<file path="config.mk">
export PLATFORM = asap7
export DESIGN_NAME = fetch_queue
export DESIGN_NICKNAME = d
export VERILOG_FILES = /design/src/rtl/riscv_defines.sv /design/src/rtl/fetch_queue.sv
export SDC_FILE = /design/constraint.sdc
export NUM_CORES = 1
export LEC_CHECK = 0
export BUFFER_PORTS_ARGS = -buffer_cell BUFx2_ASAP7_75t_R
export CAP_MARGIN = 10
export CORE_MARGIN = 2
export CORE_UTILIZATION = 60
export CORNER = BC
export DETAILED_ROUTE_END_ITERATION = 12
export GPL_TIMING_DRIVEN = 0
export PLACE_DENSITY = 0.85
export SYNTH_ARGS = -nofsm -noshare
export SYNTH_HDL_FRONTEND = slang
export SYNTH_SLANG_ARGS = --single-unit
</file>
<file path="constraint.sdc">
# times in ps, capacitances in fF
create_clock -name clk -period 330 [get_ports clk]
set_input_delay 66 -clock clk [delete_from_list [all_inputs] [get_ports clk]]
set_output_delay 66 -clock clk [all_outputs]
set_load 10 [all_outputs]
</file>
<file path="src/rtl/riscv_defines.sv">
`default_nettype none
// ============================================================================
// Package     : riscv_defines
// Description : Shared instruction, trap-request and fetch-packet types.
// Revision    : 1.0 - initial release
// ============================================================================
package riscv_defines;

    typedef logic [31:0] inst_t;

    localparam inst_t       NOP_INST                = 32'h0000_0013;
    localparam logic [31:0] CAUSE_INST_ACCESS_FAULT = 32'd1;

    typedef struct packed {
        logic        valid;
        logic [1:0]  mode;
        logic [31:0] cause;
        logic [31:0] pc;
        logic [31:0] tval;
    } trap_req_t;

    typedef struct packed {
        logic [31:0] pc;
        logic [31:0] pcplus4;
        inst_t       inst;
        trap_req_t   trap_req;
    } fetch_pkt_t;

endpackage

`default_nettype wire

</file>
<file path="src/rtl/fetch_queue.sv">
`default_nettype none
// ============================================================================
// Module      : fetch_queue
// Description : Circular packet FIFO between fetch and decode with redirect
//               flush and intake blocking behind a trapping packet.
// Revision    : 1.0 - initial release
// ============================================================================
module fetch_queue
    import riscv_defines::*;
#(
    parameter int DEPTH = 4
) (
    input  logic                         clk,
    input  logic                         start,
    input  logic                         in_valid,
    output logic                         in_ready,
    input  logic [31:0]                  pc_f,
    input  logic [31:0]                  pcplus4_f,
    input  inst_t                        inst_f,
    input  trap_req_t                    trap_req_f,
    output logic                         out_valid,
    input  logic                         out_ready,
    output logic [31:0]                  pc_d,
    output logic [31:0]                  pcplus4_d,
    output inst_t                        inst_d,
    output trap_req_t                    trap_req_d,
    input  logic                         flush,
    output logic [$clog2(DEPTH):0]       count
);

    localparam int PTR_W = $clog2(DEPTH);
    localparam int CNT_W = $clog2(DEPTH) + 1;
    localparam logic [CNT_W-1:0] C_FULL = CNT_W'(DEPTH);

    fetch_pkt_t       mem_q [DEPTH];
    fetch_pkt_t       head;
    logic [PTR_W-1:0] wr_ptr_q, wr_ptr_d;
    logic [PTR_W-1:0] rd_ptr_q, rd_ptr_d;
    logic [CNT_W-1:0] count_q, count_d;
    logic             trap_pending_q, trap_pending_d;
    logic             push, pop;

    assign in_ready  = (count_q != C_FULL) && !trap_pending_q && !flush;
    assign out_valid = (count_q != '0);
    assign push      = in_valid && in_ready;
    assign pop       = out_valid && out_ready;
    assign count     = count_q;
    assign head      = mem_q[rd_ptr_q];

    always_comb begin
        wr_ptr_d       = wr_ptr_q;
        rd_ptr_d       = rd_ptr_q;
        count_d        = count_q;
        trap_pending_d = trap_pending_q;
        if (flush) begin
            wr_ptr_d       = '0;
            rd_ptr_d       = '0;
            count_d        = '0;
            trap_pending_d = 1'b0;
        end else begin
            if (push) wr_ptr_d = wr_ptr_q + PTR_W'(1);
            if (pop)  rd_ptr_d = rd_ptr_q + PTR_W'(1);
            if (push && !pop)      count_d = count_q + CNT_W'(1);
            else if (pop && !push) count_d = count_q - CNT_W'(1);
            // A queued trap always keeps trap_pending set, so clear and set never coincide.
            if (pop && head.trap_req.valid)      trap_pending_d = 1'b0;
            if (push && trap_req_f.valid)        trap_pending_d = 1'b1;
        end
    end

    always_ff @(posedge clk or negedge start) begin
        if (!start) begin
            wr_ptr_q       <= '0;
            rd_ptr_q       <= '0;
            count_q        <= '0;
            trap_pending_q <= 1'b0;
        end else begin
            wr_ptr_q       <= wr_ptr_d;
            rd_ptr_q       <= rd_ptr_d;
            count_q        <= count_d;
            trap_pending_q <= trap_pending_d;
        end
    end

    // Storage needs no reset: entries are only observed when counted as valid.
    always_ff @(posedge clk) begin
        if (push) begin
            mem_q[wr_ptr_q] <= '{pc: pc_f, pcplus4: pcplus4_f, inst: inst_f, trap_req: trap_req_f};
        end
    end

    always_comb begin
        pc_d       = '0;
        pcplus4_d  = '0;
        inst_d     = NOP_INST;
        trap_req_d = '0;
        if (out_valid) begin
            pc_d       = head.pc;
            pcplus4_d  = head.pcplus4;
            inst_d     = head.inst;
            trap_req_d = head.trap_req;
        end
    end

endmodule

`default_nettype wire
</file>
==> impl_metrics.csv, run 1 <==
group,metric,value,unit
status,status,"finished, violations left",
status,violations,"negative setup slack",
sta,setup_viol,85,
finish,final_util,68.1,%
pwr,swShare,29.6,%
pwr,powerDensity,17000,nW/um2
clock_network,cts_tree,"done",
place,portBuffers,399,
pwr,vdd_drop_max,0.00961,V
synthesis,ys_seq_area_share,39.9,%
place,hpwl,12200,um
grt,grt_pass1_vias,42600,
clock_network,cts.sinks,788,
critical_path,start_kind,"flip-flop",
routing,drc,0,
clock_network,clockBufferDepth,3,
floorplanning,num_io_pins,400,
grt,grt_max_degree,29,
synthesis,synth.distinct_cells,33,
pwr,p_seq_share,48.3,%
synthesis,async_flop_share,1.02,%
critical_path,slowest_delay,43,ps
routing,wirelength,17100,um
finish,drive_gt1_share,37.2,%
critical_path,crit_slowest_cell,"DFFASRHQNx1",
critical_path,worstPathRequired,264,ps
pwr,p_int,7.75,mW
finish,fillers,4898,
floorplanning,die_x,35.0,um
finish,ff_latch_area,230,um2
floorplanning,die_h,35.0,um
clock_network,cts_root_buffer,"BUFx8",
sta,drv_slew,0,
sta,hold_viol_final,0,
job,cap_violations,0,
routing,drt_iter0_drc,1535,
sta,rsz0062_at_grt,"yes",
routing,firstDrtPassIters,8,
grt,grt_pass1_wl,24700,um
floorplanning,core-area,952,um2
floorplanning,start_util,60.6,%
floorplanning,die_area,1230,um2
synthesis,syn_area,577,um2
finish,area_growth,12.3,%
sta,setup_slack,-4.74,ps
grt,grt_overflow,0,
sta,fin_setup_tns,-137,ps
pwr,share_comb_of_total_power,26.9,%
finish,multi_input_area,267,um2
clock_network,cts_buffers,42,
clock_network,cts-htree-levels,2,
pwr,switchingPower,3.26,mW
routing,antenna_left,0,
sta,fin_worst_skew,9.51,ps
finish,finish.net_count,5407,
synthesis,yosysWarnings,1,
grt,track_usage,15.8,%
finish,diodes,0,
routing,avgViaCountPerCell,8.94,
critical_path,cp-end-kind,"output port",
critical_path,worstSetupPathType,"flip-flop to output port",
sta,worst_pin_slew,64.5,ps
routing,num_vias,49400,
min_path,hp-class,"primary input to async pin",
place,finalWeightedCongestion,0.613,
sta,min_period,335,ps
sta,relSlewSlack,79.8,%
critical_path,cp_common_cell,"BUFx3",
pwr,power_frac_clock,24.8,%
routing,wl_per_cell,3.10,um
critical_path,cp_max_fo,10,
synthesis,synth_top_flop_cell,"DFFHQNx1",
clock_network,cts.clk_slew.worst_paths,15,ps
sta,fmax,2990,MHz
floorplanning,rows,114,
critical_path,cp_cell_sequence,"BUFx6f -> BUFx3 -> BUFx2 -> OA211x2 -> OA21x2 -> BUFx3",
pwr,power.leakage,442,nW
synthesis,syn_avg_cell_area,0.122,um2
synthesis,synthCells,4742,
synthesis,ys_ff_latch,788,
critical_path,worst_ep_arrival_time,269,ps
sta,period_share,101,%
clock_network,clock_latency,78,ps
==> cells in the mapped netlist, types with 2 or more instances <==
master / n / area [um2]
NAND2x1: 390 / 34.1
AO21x1: 507 / 44.4
BUFx4f: 3 / 0.350
DFFASRHQNx1: 8 / 3.03
INVx1: 790 / 34.6
BUFx2: 520 / 37.9
OAI21x1: 3 / 0.350
OR3x1: 7 / 0.612
DFFHQNx1: 780 / 227
OA211x2: 391 / 45.6
OR5x1: 196 / 22.9
AND4x1: 2 / 0.204
AO21x2: 80 / 8.16
AOI21x1: 3 / 0.350
AND3x1: 7 / 0.612
OR4x1: 3 / 0.306
BUFx6f: 18 / 2.62
AND2x2: 3 / 0.262
BUFx3: 45 / 3.94
AND5x1: 585 / 68.2
OA21x2: 389 / 39.7
==> state kept, by name, summed over array words and instances, names as in the netlist <==
name,count
count,3
mem_q,780
trap_pending_q,1
rd_ptr_q,2
wr_ptr_q,2
==> layer usage <==
layer | share of wire (%) | routed length [um] | vias to the layer above | GRT usage, %
M4 | 18 | 3010 | 545 | 6.49
M3 | 47 | 8000 | 5119 | 31.4
M1 | - | - | 17900 | -
M6 | 0.018 | 3 | 0 | 0.109
M7 | 0 | 0 | - | 0
M5 | 4.2 | 712 | 12 | 3.97
M2 | 31 | 5380 | 25800 | 35.1
==> worst max-delay path: cells and delay by family, from the launching register on <==
| family | cells | cell delay [ps] |
|---|---|---|
| buffers and inverters | 4 | 97 |
| AO/OA/AOI/OAI | 2 | 43 |
| flip-flops | 1 | 43 |
==> cell families (layout without fill, tap and decap cells) <==
| group | after synthesis | count (layout) | synth area share, % |
|---|---|---|---|
| xor+xnor | 1 | 1 | 0.0278 |
| compound gates | 1376 | 1376 | 24.1 |
| flops | 788 | 788 | 39.9 |
| buf+inv | 1378 | 1865 | 13.8 |
| simple gates | 1198 | 1198 | 22.2 |
| other cells | 1 | 8 | 0.00758 |
==> placed cells by master (no fill, tap or decap), drive strengths merged, types with 2 or more instances in the layout <==
cell type,instances
DFFASRHQN,8
TIEHI,8
DFFHQN,780
OA211,391
OR4,3
OA21,389
NOR2,2
OR5,196
AND4,2
AO21,587
NAND2,391
CKINVDC,2
AND5,585
AND2,3
INV,798
BUF,1065
OAI21,3
OR3,7
AND3,8
AOI21,3
==> final cells by class <==
type,instances,share of cell area (%)
Sequential cell,788,35.5
Inverter,791,5.35
Timing Repair Buffer,416,5.82
Multi-Input combinational cell,2575,41.2
Buffer,585,8.01
Clock buffer,64,2.54
Tap cell,286,1.29
Clock inverter,9,0.202
Tie cell,8,0.0540
==> repair_timing <==
action	4_1_cts	5_1_grt
hold buffers	3	0
gates cloned	3	3
resized for setup	441	157
pin swaps	4	17
endpoints found under the setup margin	197	195
endpoints found under the hold margin	9	0
setup buffers	5	3
==> power by group through the flow <==
stage / combinational (mW) / clock (mW) / sequential, mW
2_1_floorplan: 2.35 / 0 / 5.40
3_3_place_gp: 2.77 / 0 / 5.43
3_5_place_dp: 2.79 / 0 / 5.44
4_1_cts: 2.89 / 2.71 / 5.32
5_1_grt: 3.07 / 2.81 / 5.35
6_report: 2.97 / 2.73 / 5.32
==> final timing paths <==
| kind | slack (ps) | end | from | depth (start not counted) |
|---|---|---|---|---|
| hold / removal | 9 | wr_ptr_q[0] | start | 3 |
| setup reg to reg | 74 | mem_q[0][67] | count[0] | 9 |
| max in group asynchronous | 303 | count[0] | start | 3 |
| setup / recovery | -5 | trap_req_d[84] | rd_ptr_q[0] | 6 |
| min in group clk | 10 | trap_pending_q | trap_req_f[98] | 2 |
| hold reg to reg | 45 | mem_q[1][158] | mem_q[1][158] | 2 |
==> stage by stage <==
stage / cell area, um2 / std cells / hold WS (ps) / setup slack (ps) / total power [mW]
after global routing: 649 / 5522 / 6.64 / -11.9 / 11.2
final: 649 / 5522 / 9.21 / -4.74 / 11.0
after CTS: 643 / 5516 / 6.15 / -8.96 / 10.9
after global placement: 615 / 5434 / 44.1 / 9.13 / 8.19
after detailed placement: 615 / 5434 / 44.2 / 8.59 / 8.23
after floorplan: 578 / 4749 / 43.4 / 62.5 / 7.75
(Power assumes the default switching activity.)
==> run 2: changes to the inputs <==
--- a/config.mk
+++ b/config.mk
@@ -7,12 +7,11 @@
 export LEC_CHECK = 0
 export BUFFER_PORTS_ARGS = -buffer_cell BUFx2_ASAP7_75t_R
 export CAP_MARGIN = 10
-export CORE_MARGIN = 2
-export CORE_UTILIZATION = 60
+export CORE_UTILIZATION = 54
 export CORNER = BC
 export DETAILED_ROUTE_END_ITERATION = 12
 export GPL_TIMING_DRIVEN = 0
-export PLACE_DENSITY = 0.85
+export PLACE_DENSITY = 0.78
 export SYNTH_ARGS = -nofsm -noshare
 export SYNTH_HDL_FRONTEND = slang
 export SYNTH_SLANG_ARGS = --single-unit
==> impl_metrics.csv, run 2 (synthesis gave the netlist of run 1 again) <==
group,metric,value,unit
status,status,"finished, violations left",
status,violations,"negative setup slack",
floorplanning,die_x,34.7,um
finish,layout_commonest_cell,"INVx1",
routing,avgViaCountPerCell,8.89,
clock_network,clock_latency,79,ps
sta,fin_worst_skew,7.98,ps
routing,drc,0,
clock_network,clockBufferDepth,3,
sta,hold_viol_final,0,
critical_path,cp_cell_sequence,"BUFx6f -> INVx8 -> BUFx6f -> BUFx12f -> BUFx12f -> BUFx6f -> OA211x2 -> OA21x2 -> BUFx6f",
critical_path,critPathBufInv,7,
sta,fin_setup_tns,-1303,ps
floorplanning,num_io_pins,400,
routing,firstDrtPassIters,5,
grt,grt_overflow,0,
grt,grt_pass1_vias,42500,
critical_path,worst_ep_arrival_time,279,ps
floorplanning,die_area,1200,um2
critical_path,slowest_delay,46,ps
place,dp_cells,5449,
pwr,power.leakage,469,nW
critical_path,path_delay_family,"buffers and inverters",
clock_network,cts_root_buffer,"BUFx8",
clock_network,cts-htree-levels,2,
finish,finish.net_count,5436,
routing,wl_m4,2670,um
finish,drive_gt1_share,37.6,%
job,cap_violations,0,
place,preCtsSetupSlack,3.98,ps
critical_path,cp-end-kind,"output port",
place,portBuffers,399,
sta,relSlewSlack,78.9,%
routing,m3_length,8190,um
floorplanning,die_h,34.7,um
finish,area_growth,15.0,%
routing,antenna_left,0,
clock_network,cts_tree,"done",
routing,num_vias,49500,
sta,fmax,2900,MHz
place,hpwl,12100,um
routing,wl_per_cell,3.11,um
routing,m2_length,5790,um
pwr,powerDensity,16900,nW/um2
sta,setup_slack,-15.4,ps
finish,largest_register,"mem_q",
grt,grt_max_degree,27,
sta,rsz0062_at_grt,"yes",
sta,drv_slew,0,
critical_path,cp_max_fo,5,
floorplanning,core-area,1060,um2
clock_network,cts.clk_slew.worst_paths,16,ps
routing,wirelength,17300,um
sta,min_period,345,ps
sta,period_share,105,%
floorplanning,rows,120,
finish,fillers,5593,
grt,grt_pass1_wl,24700,um
clock_network,cts_buffers,42,
critical_path,start_kind,"flip-flop",
critical_path,worstPathRequired,264,ps
clock_network,cts.sinks,788,
finish,diodes,0,
routing,drt_iter0_drc,1617,
pwr,vdd_drop_max,0.0115,V
critical_path,worstSetupPathType,"flip-flop to output port",
min_path,hp-class,"primary input to async pin",
finish,layout.cells.non_filler,5568,
critical_path,cp_common_cell,"BUFx6f",
sta,setup_viol,172,
place,finalWeightedCongestion,0.614,
pwr,power,11.2,mW
floorplanning,start_util,54.5,%
sta,holdWs,7.62,ps
finish,largest_reg_flops,780,
finish,layout_common_cells,"INVx1, DFFHQNx1, BUFx2, AND5x1, AO21x1",
sta,worst_pin_slew,67.6,ps
grt,track_usage,16.4,%
critical_path,crit_slowest_cell,"DFFASRHQNx1",
run 2: worst paths after layout:
path                                     start  slack (ps)  depth (start not counted)        endpoint
worst max-delay path               rd_ptr_q[1]         -15                          9        pc_d[13]
worst min-delay path                     start           8                          3     rd_ptr_q[1]
worst max register to register  trap_pending_q          83                          7   mem_q[2][111]
worst min register to register    mem_q[1][11]          45                          2    mem_q[1][11]
max in group asynchronous                start         304                          3     rd_ptr_q[0]
min in group clk                trap_req_f[98]          10                          2  trap_pending_q
run 2: power by group:
group	switching [mW]	internal, mW	total [mW]	leakage [nW]
clock network	1.37	1.51	2.88	18.3
registers	0.397	4.92	5.31	126
logic	1.55	1.48	3.03	325
total	3.31	7.91	11.2	469
run 2: through the flow:
stage | util [%] | instance area (um2)
after CTS | 61.8 | 655
final | 62.7 | 664
after global routing | 62.7 | 664
after floorplan | - | 578
after global placement | 58.1 | 616
after detailed placement | 58.1 | 616
run 2: metal layers:
metal	GRT usage [%]	vias up	part of all wire (%)
M7	0.0972	-	0.092
M6	0	4	0.040
M5	3.89	14	3.6
M4	5.00	492	15
M3	32.8	4662	47
M2	38.5	26300	33
M1	-	18000	-
run 2: area by class of cell:
class	count	area (um2)	area share, %
inverter	791	34.8	5.23
clock inverter	13	1.84	0.277
tap	301	8.78	1.32
sequential	788	230	34.7
multi-input combinational	2575	267	40.3
clock buffer	62	17.2	2.60
tie	8	0.350	0.0527
buffer	583	54.6	8.23
timing repair buffer	447	48.5	7.31
run 2: what timing repair did:
item / in CTS / in global routing
hold buffers: 3 / 0
endpoints found under the hold margin: 9 / 0
endpoints found under the setup margin: 197 / 197
resized for setup: 683 / 215
setup buffers: 10 / 12
pin swaps: 146 / 84
cloned: 13 / 10
run 2: worst reg2reg max path, stage by stage, from the launching register on:
cell	delay, ps
DFFASRHQNx1	53
INVx1	13
OR3x1	30
OR4x1	30
BUFx2	22
BUFx2	35
BUFx3	37
AO21x1	18
==> run 3: changes to the inputs <==
--- a/config.mk
+++ b/config.mk
@@ -12,6 +12,7 @@
 export DETAILED_ROUTE_END_ITERATION = 12
 export GPL_TIMING_DRIVEN = 0
 export PLACE_DENSITY = 0.78
+export SKIP_LAST_GASP = 1
 export SYNTH_ARGS = -nofsm -noshare
 export SYNTH_HDL_FRONTEND = slang
 export SYNTH_SLANG_ARGS = --single-unit
==> impl_metrics.csv, run 3 (synthesis gave the netlist of run 1 again) <==
group,metric,value,unit
status,status,"finished, violations left",
status,violations,"negative setup slack",
job,cap_violations,0,
routing,top_layer,"M7",
pwr,power.leakage,455,nW
floorplanning,die_x,34.7,um
routing,m3_length,8140,um
clock_network,cts_tree,"done",
floorplanning,core-area,1060,um2
routing,wl_m4,2690,um
clock_network,clock_latency,81,ps
finish,layout_commonest_cell,"INVx1",
place,hpwl,12100,um
clock_network,cts.clk_slew.worst_paths,17,ps
place,portBuffers,399,
pwr,p_int,7.87,mW
floorplanning,start_util,54.5,%
critical_path,start_kind,"flip-flop",
sta,worst_pin_slew,72.3,ps
finish,ff_latch_area,230,um2
finish,finish.net_count,5422,
routing,avgViaCountPerCell,8.93,
finish,area_growth,13.6,%
grt,grt_overflow,0,
clock_network,cts-htree-levels,2,
clock_network,cts.sinks,788,
place,finalWeightedCongestion,0.614,
pwr,switchingPower,3.30,mW
sta,hold_viol_final,0,
finish,multi_input_area,267,um2
sta,fin_worst_skew,8.24,ps
clock_network,cts_root_buffer,"BUFx8",
floorplanning,die_area,1200,um2
finish,final_area,656,um2
routing,drc,0,
finish,fillers,5659,
clock_network,clockBufferDepth,3,
pwr,share_comb_of_total_power,26.7,%
sta,relSlewSlack,77.4,%
routing,firstDrtPassIters,6,
finish,layout_common_cells,"INVx1, DFFHQNx1, BUFx2, AND5x1, AO21x1",
grt,grt_pass1_wl,24700,um
critical_path,cp_max_fo,8,
pwr,p_seq_share,47.5,%
grt,grt_pass1_vias,42500,
pwr,powerDensity,17000,nW/um2
grt,track_usage,16.4,%
place,placed_area,616,um2
sta,fmax,2840,MHz
finish,drive_gt1_share,37.4,%
sta,setup_slack,-22.3,ps
floorplanning,rows,120,
grt,grt_max_degree,27,
pwr,vdd_drop_max,0.0115,V
routing,wirelength,17200,um
sta,fin_setup_tns,-2194,ps
routing,wl_per_cell,3.10,um
floorplanning,die_h,34.7,um
pwr,swShare,29.5,%
sta,rsz0062_at_grt,"yes",
critical_path,worstSetupPathType,"flip-flop to output port",
finish,largest_register,"mem_q",
critical_path,cp-end-kind,"output port",
routing,num_vias,49600,
min_path,hp-class,"primary input to async pin",
sta,setup_viol,195,
floorplanning,num_io_pins,400,
critical_path,worst_ep_arrival_time,286,ps
routing,drt_iter0_drc,1582,
sta,drv_slew,0,
sta,period_share,107,%
routing,m2_length,5720,um
critical_path,worstPathRequired,264,ps
routing,antenna_left,0,
finish,diodes,0,
pwr,power_frac_clock,25.8,%
finish,largest_reg_flops,780,
clock_network,cts_buffers,42,
sta,min_period,352,ps
==> run 3: final timing paths <==
kind | startpoint | end | slack [ps] | cells past startpoint
setup / recovery | rd_ptr_q[1] | inst_d[27] | -22 | 7
hold / removal | start | rd_ptr_q[1] | 7 | 3
setup reg to reg | trap_pending_q | mem_q[2][110] | 84 | 7
hold reg to reg | mem_q[1][11] | mem_q[1][11] | 45 | 2
max in group asynchronous | start | wr_ptr_q[0] | 303 | 3
min in group clk | trap_req_f[98] | trap_pending_q | 10 | 2
==> run 3: routing by layer <==
layer,up-vias,global-route usage [%]
M4,489,4.96
M7,-,0.0972
M5,14,3.81
M1,18000,-
M6,2,0
M3,4834,32.8
M2,26300,38.4
==> run 3: final cells by class <==
cell class	instances	area share [%]
multi-input cells	2575	40.7
tie cells	8	0.0533
inverters	791	5.30
clock buffers	62	2.63
well taps	301	1.34
plain buffers	585	7.95
clock inverters	13	0.280
flip-flops and latches	788	35.1
repair buffers	431	6.58
==> run 3: repair_timing <==
action                     CTS  global route
hold endpoints to repair     9             0
gates resized for setup    596           112
setup buffers               10             4
setup endpoints to repair  197           197
cloned                      13             2
hold buffers                 3             0
pin swaps                  132            75
==> run 3: per-stage QoR <==
step	total power, mW	hold WS [ps]	util, %	std cells	setup slack (ps)
3_5_place_dp	8.23	44.2	58.1	5449	3.98
5_1_grt	11.4	3.65	62.0	5554	-28.5
3_3_place_gp	8.20	44.1	58.1	5449	4.28
6_report	11.2	7.23	62.0	5554	-22.3
4_1_cts	11.1	2.56	61.6	5549	-15.6
2_1_floorplan	7.75	43.4	-	4749	62.5
==> run 3: power by group through the flow <==
stage | Sequential (mW) | Combinational [mW] | Clock [mW]
2_1_floorplan | 5.40 | 2.35 | 0
3_3_place_gp | 5.43 | 2.77 | 0
3_5_place_dp | 5.43 | 2.79 | 0
4_1_cts | 5.32 | 2.92 | 2.86
5_1_grt | 5.35 | 3.09 | 2.96
6_report | 5.31 | 2.98 | 2.88
==> run 3: worst max-delay path, cell delays in order (launching register included) <==
cell,delay [ps]
DFFASRHQNx1,47
BUFx6f,17
INVx8,9
BUFx12f,16
BUFx6f,26
OA211x2,25
OA21x2,18
BUFx6f,16
